## src/rtl/mmio_port_responder.sv

```systemverilog
// Memory-mapped responder: a 16-byte window exposing a valid/ready output port and a
// synchronized, change-detecting input port. Define PORT_IRQ_EN to enable the Irq output.
module mmio_port_responder #(
  parameter logic [31:0] PORT_BASE = 32'hEFFF_FFF0,
  parameter int unsigned IN_WIDTH  = 8,
  parameter int unsigned OUT_WIDTH = 32
) (
  input  logic                 clk,
  input  logic                 reset,
  input  logic [31:0]          Address,
  input  logic [31:0]          WriteData,
  input  logic                 MemWrite,
  input  logic                 MemRead,
  output logic [31:0]          ReadData,
  output logic                 Hit,
  input  logic [IN_WIDTH-1:0]  PortIn,
  output logic [OUT_WIDTH-1:0] PortOut,
  output logic                 OutValid,
  input  logic                 OutReady,
  output logic                 Irq
);

  typedef enum logic [1:0] {
    REG_OUT_DATA = 2'd0,
    REG_IN_DATA  = 2'd1,
    REG_STATUS   = 2'd2,
    REG_CTRL     = 2'd3
  } reg_sel_t;

  reg_sel_t             sel;
  logic                 bus_wr;
  logic                 out_wr;
  logic                 ctrl_wr;
  logic [IN_WIDTH-1:0]  sync1;
  logic [IN_WIDTH-1:0]  sync2;
  logic [IN_WIDTH-1:0]  in_prev;
  logic                 in_changed;
  logic                 irq_en;
  logic [31:0]          out_ext;
  logic [31:0]          in_ext;
  logic [31:0]          status;
  logic                 unused_bits;

  assign Hit     = (Address[31:4] == PORT_BASE[31:4]);
  assign sel     = reg_sel_t'(Address[3:2]);
  assign bus_wr  = MemWrite && Hit;
  assign out_wr  = bus_wr && (sel == REG_OUT_DATA);
  assign ctrl_wr = bus_wr && (sel == REG_CTRL);

  assign unused_bits = ^{Address[1:0], WriteData};

  // Output port: a new store always wins over a same-edge accept.
  always_ff @(posedge clk or posedge reset) begin
    if (reset) begin
      PortOut  <= '0;
      OutValid <= 1'b0;
    end else if (out_wr) begin
      PortOut  <= WriteData[OUT_WIDTH-1:0];
      OutValid <= 1'b1;
    end else if (OutValid && OutReady) begin
      OutValid <= 1'b0;
    end
  end

  // Input path: 2-flop synchronizer, then sticky change flag where set beats clear.
  always_ff @(posedge clk or posedge reset) begin
    if (reset) begin
      sync1      <= '0;
      sync2      <= '0;
      in_prev    <= '0;
      in_changed <= 1'b0;
    end else begin
      sync1   <= PortIn;
      sync2   <= sync1;
      in_prev <= sync2;
      if (sync2 != in_prev)
        in_changed <= 1'b1;
      else if (ctrl_wr && WriteData[1])
        in_changed <= 1'b0;
    end
  end

`ifdef PORT_IRQ_EN
  always_ff @(posedge clk or posedge reset) begin
    if (reset)
      irq_en <= 1'b0;
    else if (ctrl_wr)
      irq_en <= WriteData[2];
  end

  assign Irq = in_changed & irq_en;
`else
  assign irq_en = 1'b0;
  assign Irq    = 1'b0;
`endif

  always_comb begin
    out_ext                = '0;
    out_ext[OUT_WIDTH-1:0] = PortOut;
    in_ext                 = '0;
    in_ext[IN_WIDTH-1:0]   = sync2;
    status                 = {29'd0, irq_en, in_changed, OutValid};
  end

  always_comb begin
    ReadData = '0;
    if (MemRead && Hit) begin
      case (sel)
        REG_OUT_DATA: ReadData = out_ext;
        REG_IN_DATA:  ReadData = in_ext;
        REG_STATUS:   ReadData = status;
        REG_CTRL:     ReadData = status;
        default:      ReadData = '0;
      endcase
    end
  end

endmodule

```

## config.mk

```make
export PLATFORM = ihp-sg13g2
export DESIGN_NAME = mmio_port_responder
export DESIGN_NICKNAME = d
export VERILOG_FILES = /design/src/rtl/mmio_port_responder.sv
export SDC_FILE = /design/constraint.sdc
export NUM_CORES = 1
export LEC_CHECK = 0
export BUFFER_PORTS_ARGS = -buffer_cell sg13g2_buf_1
export CAP_MARGIN = 20
export CORE_MARGIN = 20
export CORE_UTILIZATION = 50
export CTS_CLUSTER_SIZE = 4
export DETAILED_ROUTE_END_ITERATION = 6
export PLACE_DENSITY_LB_ADDON = 0.1
export SETUP_SLACK_MARGIN = 0.1
export SKIP_LAST_GASP = 1
export SLEW_MARGIN = 10
export SYNTH_ARGS = -nofsm -noshare
export SYNTH_HDL_FRONTEND = slang
export SYNTH_SLANG_ARGS = --single-unit
```

## constraint.sdc

```tcl
create_clock -name clk -period 3.7 [get_ports clk]
set_clock_uncertainty 0.15 [all_clocks]
set_input_delay 0.37 -clock clk [delete_from_list [all_inputs] [get_ports clk]]
set_output_delay 0.37 -clock clk [all_outputs]
set_load 0.02 [all_outputs]
```

Word level (Yosys, flattened, before mapping)
Index checks and enable logic that the tools add are counted.
{"block": "totals", "regBits": 58, "output_inout_bits": 67, "elab_cells": 27}
{"block": "classes", "muxes": 6, "n_eq_ne": 5, "reduce_logical": 10}
{"operator": "32-bit case mux with 3 select lines", "n": 1}
{"operator": "32-bit 2-to-1 mux", "n": 1}
{"operator": "28-bit == test, second input constant", "n": 1}
{"operator": "8-bit inequality test", "n": 1}
{"operator": "1-bit logical AND", "n": 6}
{"operator": "2-bit == test, second input constant", "n": 2}
{"operator": "1-bit 2-to-1 mux", "n": 4}
{"operator": "2-bit nonzero test", "n": 2}
{"operator": "2-bit by 1-bit == test with 1-bit output, second input constant", "n": 1}
{"operator": "2-bit logical NOT", "n": 1}
{"operator": "2-bit OR reduction", "n": 1}

Longest topological paths before layout
Gate-level depths: netlist (run 1).
{"block": "logic_depth", "depth_word": 6, "mapped_depth": 6, "ltp_nobuf": 4}

Least setup slack after synthesis (run 1)
Ideal clock, no wire load.
{"block": "synth_timing", "path_kind": "input port to output port", "startpoint": "input Address[27]", "endpoint": "output ReadData[13]", "stages": 6, "path_slack_ns": 1.925, "arrival_ns": 1.255, "required_time_ns": 3.180, "path_cell_list": "nand4_1 -> nor4_2 -> and3_1 -> buf_2 -> buf_2 -> and3_1"}
{"block": "synth_via", "elab_chain_cells": 3}
{"element": "start, declared", "line_no": "10", "source": "input logic [31:0] Address,"}
{"element": "28-bit == test", "line_no": "44", "source": "assign Hit = (Address[31:4] == PORT_BASE[31:4]);"}
{"element": "1-bit logical AND", "line_no": "107", "source": "if (MemRead && Hit) begin"}
{"element": "32-bit 2-to-1 mux", "line_no": "107"}
{"element": "end, declared", "line_no": "14", "source": "output logic [31:0] ReadData,"}
Every way passes these cells.

Worst setup path in the final report (run 1)
{"block": "layout_timing", "startpoint": "input Address[25]", "endpoint": "output ReadData[22]"}
The elaborated chain is that of the path after synthesis.

==> results of run 1 <==
==> how the worst max path moves through the flow <==
| stage | endpoint | startpoint |
|---|---|---|
| after floorplan | ReadData[13] | Address[27] |
| after global placement | PortOut[3] | Address[17] |
| after detailed placement | PortOut[22] | Address[17] |
| after CTS | ReadData[22] | Address[17] |
| after global routing | ReadData[22] | Address[17] |
| final | ReadData[22] | Address[25] |
==> final cells by class <==
| cell class | count | share of cell area |
|---|---|---|
| tie cells | 1 | 0.00119 |
| flip-flops and latches | 58 | 0.467 |
| inverters | 3 | 0.00269 |
| repair buffers | 169 | 0.214 |
| multi-input cells | 113 | 0.245 |
| clock inverters | 6 | 0.00537 |
| clock buffers | 17 | 0.0645 |
==> per-layer routing <==
layer	share of wire	vias up	wire, um	GRT usage
Metal3	0.52	6	5240	0.137
Metal4	0.0013	0	13	0
Metal5	0	-	0	0
Metal2	0.48	836	4900	0.177
Metal1	-	1061	-	-
==> metrics by stage <==
step / worst slack [ps] / std cells / area (um^2) / util
floorplan: 1930 / 187 / 4510 / -
global placement: 1460 / 336 / 5520 / 0.644
detailed placement: 1390 / 336 / 5520 / 0.644
CTS: 1450 / 367 / 6080 / 0.709
global route: 1330 / 367 / 6080 / 0.709
finish: 1460 / 367 / 6080 / 0.709
==> registers in the layout, indices dropped and copies added, names as in the netlist <==
signal      flops
in_changed      1
sync1           8
OutValid        1
in_prev         8
PortOut        32
sync2           8
==> kinds of logic after synthesis <==
| logic type | after synthesis | share of synthesized area |
|---|---|---|
| AOI/OAI and AO/OA | 11 | 0.0230 |
| xor gates and xnor gates | 8 | 0.0258 |
| buffers and inverters | 15 | 0.0366 |
| DFF | 58 | 0.631 |
| muxes | 33 | 0.133 |
| other | 1 | 0.00161 |
| and+or+nand+nor | 61 | 0.149 |
==> what timing repair did <==
item,in CTS,in global routing
resized for setup,0,0
hold endpoints to repair,8,0
hold buffers,8,0
==> power by group <==
part | internal, mW | switching, mW
clock | 0.329 | 0.174
combinational | 0.0236 | 0.0228
sequential | 0.850 | 0.00379
total | 1.20 | 0.201
==> cell usage after synthesis <==
master,instances
a21o_1,1
a21oi_1,7
and2_1,3
and3_1,26
buf_1,5
buf_2,3
buf_4,1
buf_8,3
dfrbpq_1,58
inv_1,3
mux2_1,33
nand2_1,4
nand2b_1,1
nand4_1,9
nor2_1,7
nor2b_1,7
nor4_1,2
nor4_2,2
o21ai_1,3
tielo,1
xor2_1,8
==> flow_summary_export.csv, run 1 <==
group,metric,value,unit
yosys,synth-seq-cells,58,
yosys,synthDominantCellAreaShare,0.631,
detailed_routing,route.detailed.drc,0,
final_layout,final_common_cell,"buf_1",
detailed_routing,wl,10200,um
detailed_routing,dr.pass1.iters,4,
detailed_routing,vias,1903,
pwr,total_power,1.40,mW
global_routing,grt_start_max_net_pins,17,
global_routing,grt_pass1_vias,2104,
yosys,netlist_area,4510,um^2
critical_path,critical_path.max_fanout,8,
critical_path,startpoint_type,"primary input",
final_layout,layout-drive-gt1-share,0.0518,
detailed_routing,first_iter_violations,71,
clock_tree,numClockSinks,58,
timing,drv_fanout,1,
floorplan,io_pins,144,
timing,hold_violations,0,
final_layout,multi_input_area,1490,um^2
clock_tree,insertion_delay,320,ps
critical_path,r2r_setup_slack,2710,ps
yosys,syn_nets,264,
yosys,synth_area_leader_cell,"dfrbpq_1",
critical_path,r2r-start,"sync2[7]",
detailed_routing,ant_nets,0,
timing,min_period,2240,ps
floorplan,die_area,18200,um^2
final_layout,syn2layout_area_growth,35.0,%
critical_path,crit_required,3180,ps
pwr,powerDensity,231,nW/um^2
floorplan,tap_cells,0,
final_layout,antennaDiodeCount,0,
final_layout,layout_common_cells,"161 x buf_1, 58 x dfrbpq_1, 33 x mux2_1",
timing,timing.final.crit_share,0.605,
critical_path,rr_worst_depth,4,
clock_tree,cts_setup_buffers,0,
placement,place_congestion,0.580,
min_path,hp-start,"OutReady",
final_layout,register_area,2840,um^2
clock_tree,clkTransAtPathRegs,30,ps
critical_path,crit_cells,8,
timing,setup_tns,0,ps
yosys,synth.distinct_cells,21,
min_path,hold_end,"OutValid",
outcome,status,"finished, violations left",
clock_tree,cts_max_path_buffers,2,
clock_tree,tritoncts,"done",
clock_tree,cts_buffers,17,
timing,slew_violations,0,
min_path,holdPathStages,2,
critical_path,end_kind,"output pin",
critical_path,path_buf_inv,4,
final_layout,nFillCells,398,
critical_path,max_stage_delay,270,ps
critical_path,r2r_end,"in_changed",
job,drv_cap,0,
critical_path,path_delay_family,"simple AND/OR/NAND/NOR gates",
pwr,ir_worst_vdd,0.00215,V
critical_path,crit_top_cell,"buf_1",
timing,rsz0062_at_grt,"no",
placement,portBuffers,140,
outcome,violations,"fanout limit",
timing,tightest_slew,530,ps
floorplan,die_w,135,um
timing,slew_headroom,0.789,
global_routing,grt.total_usage,0.0775,
global_routing,overflow,0,
clock_tree,cts_root_buf,"buf_4",
critical_path,crit_type,"primary input to output pin",
timing,finalSetupViolCount,0,
yosys,yosysSeqAreaShare,0.631,
yosys,synth_area_per_cell,24.1,um^2
floorplan,die_h,135,um
critical_path,cp_data_arrival_time,1720,ps
final_layout,nets,440,
floorplan,core-area,8580,um^2
global_routing,grt_pass1_wl,15000,um
detailed_routing,vias_per_cell,5.19,
timing,max_freq,447,MHz
yosys,synthCells,187,
clock_tree,h-tree-depth,4,
yosys,yosys_warnings,1,
yosys,synth_area_leaders,"dfrbpq_1 63%, mux2_1 13%, and3_1 7.3%",
min_path,min_path_type,"primary input to flop",
detailed_routing,wl_per_cell,27.7,um
floorplan,rows,24,
placement,place_hpwl,8530,um
global_routing,antenna_found_initial,0,
critical_path,crit_slowest_cell,"nor4_2",
pwr,cellLeakagePower,195,nW
critical_path,crit_chain,"buf_1 -> nand4_1 -> nor4_2 -> and3_1 -> buf_1 -> buf_1 -> and3_1 -> buf_1",
timing,hold-worst-slack,23.8,ps
floorplan,start_util,0.525,
Note: power is estimated with default switching activity, not from simulation.
==> inputs of run 2 (changes only) <==
Settings changed: CORE_UTILIZATION 50 to 46.
Clock period 3.7 ns to 2.1 ns, I/O delays scaled along.
==> flow_summary_export.csv, run 2 (same netlist as run 1, synthesis figures left out) <==
group,metric,value,unit
outcome,status,"finished, violations left",
outcome,violations,"fanout limit",
timing,setup_ws,232,ps
clock_tree,h-tree-depth,4,
placement,place_congestion,0.578,
pwr,ir_worst_vdd,0.00336,V
global_routing,grt_start_max_net_pins,17,
pwr,p_clk_frac,0.353,
critical_path,crit_top_cell,"buf_1",
floorplan,die_w,139,um
pwr,cellLeakagePower,216,nW
critical_path,end_kind,"output pin",
timing,finalSetupViolCount,0,
detailed_routing,route.detailed.drc,0,
placement,pre_cts_ws,190,ps
critical_path,path_buf_inv,4,
final_layout,layout-drive-gt1-share,0.0493,
detailed_routing,vias_per_cell,5.13,
final_layout,layout_common_cells,"166 x buf_1, 58 x dfrbpq_1, 42 x dlygate4sd3_1",
min_path,min_path_type,"flop to flop",
final_layout,nFillCells,403,
critical_path,r2r-start,"sync2[7]",
global_routing,overflow,0,
detailed_routing,wl,10900,um
floorplan,io_pins,144,
job,drv_cap,0,
critical_path,critical_path.max_fanout,8,
placement,place_hpwl,8500,um
timing,drv_fanout,1,
critical_path,crit_required,1740,ps
timing,setup_tns,0,ps
critical_path,max_stage_delay,260,ps
floorplan,die_area,19300,um^2
detailed_routing,dr.pass1.iters,4,
critical_path,path_delay_family,"simple AND/OR/NAND/NOR gates",
detailed_routing,vias,2081,
clock_tree,insertion_delay,320,ps
placement,portBuffers,140,
timing,tightest_slew,338,ps
global_routing,grt_pass1_vias,2270,
clock_tree,cts_root_buf,"buf_4",
floorplan,die_h,139,um
critical_path,crit_start,"Address[27]",
pwr,switching_power,0.361,mW
placement,dpl_cell_area,5550,um^2
timing,slew_violations,0,
timing,timing.final.crit_share,0.890,
critical_path,startpoint_type,"primary input",
pwr,p_sw_frac,0.144,
floorplan,start_util,0.484,
min_path,hp-start,"sync1[2]",
clock_tree,cts_max_path_buffers,2,
detailed_routing,wl_per_cell,26.8,um
critical_path,crit_type,"primary input to output pin",
clock_tree,clkTransAtPathRegs,30,ps
timing,slew_headroom,0.865,
floorplan,rows,25,
pwr,seqPwrFrac,0.598,
floorplan,core-area,9300,um^2
clock_tree,numClockSinks,58,
critical_path,crit_slowest_cell,"nor4_2",
timing,min_period,1870,ps
detailed_routing,ant_nets,0,
final_layout,regMostFlops,"PortOut",
floorplan,tap_cells,0,
timing,hold_violations,0,
final_layout,nets,479,
global_routing,antenna_found_initial,0,
critical_path,cp_data_arrival_time,1510,ps
critical_path,crit_chain,"buf_1 -> nand4_1 -> nor4_2 -> and3_2 -> buf_1 -> buf_1 -> and3_1 -> buf_1",
detailed_routing,first_iter_violations,100,
final_layout,final_common_cell,"buf_1",
timing,rsz0062_at_grt,"no",
clock_tree,cts_buffers,17,
final_layout,syn2layout_area_growth,48.1,%
pwr,power.internal,2.15,mW
timing,max_freq,535,MHz
pwr,powerDensity,377,nW/um^2
final_layout,design_area,6670,um^2
global_routing,grt_pass1_wl,16500,um
final_layout,largest_reg_flops,32,
pwr,total_power,2.52,mW
global_routing,grt.total_usage,0.0790,
clock_tree,tritoncts,"done",
pwr,comb_power_share,0.049,
final_layout,antennaDiodeCount,0,
## run 2: repair_timing
| action | in CTS | in global routing |
|---|---|---|
| setup buffers | 0 | 2 |
| hold buffers | 42 | 0 |
| setup endpoints to repair | 0 | 8 |
| hold endpoints to repair | 42 | 0 |
| resized for setup | 0 | 1 |
## run 2: path summary, 6_finish.rpt
kind	end	slack [ps]	cells past startpoint
setup / recovery	ReadData[18]	230	8
hold / removal	sync2[2]	40	0
setup reg to reg	in_changed	1130	4
hold reg to reg	sync2[2]	40	0
max in group asynchronous	PortOut[5]	1250	5
min in group asynchronous	sync1[1]	150	3
## run 2: layout make-up
type | instances | area (um^2) | share of cell area
Sequential cell | 58 | 2840 | 0.426
Timing Repair Buffer | 208 | 1890 | 0.283
Multi-Input combinational cell | 113 | 1490 | 0.224
Clock buffer | 17 | 392 | 0.0587
Clock inverter | 6 | 32.7 | 0.00490
Inverter | 3 | 16.3 | 0.00245
Tie cell | 1 | 7.26 | 0.00109
## run 2: metrics by stage
stage | std cells | utilization | hold slack (ps)
after CTS | 404 | 0.716 | 42.9
after detailed placement | 339 | 0.596 | 34.2
after global placement | 339 | 0.596 | 34.2
after floorplan | 187 | - | 33.6
after global routing | 406 | 0.717 | 45.0
final | 406 | 0.717 | 40.8
## run 2: layer usage
metal | GRT usage | routed length, um | vias to the layer above
Metal1 | - | - | 1142
Metal2 | 0.213 | 6400 | 921
Metal3 | 0.115 | 4400 | 18
Metal4 | 0 | 85 | 0
Metal5 | 0 | 0 | -
## run 2: power by group through the flow
stage                     Combinational (mW)  Clock [mW]  Sequential [mW]
final                                  0.122       0.889             1.50
after detailed placement              0.0742           0             1.52
after global placement                0.0717           0             1.52
after CTS                              0.122       0.911             1.50
after global routing                   0.133       0.947             1.50
after floorplan                       0.0307           0             1.52
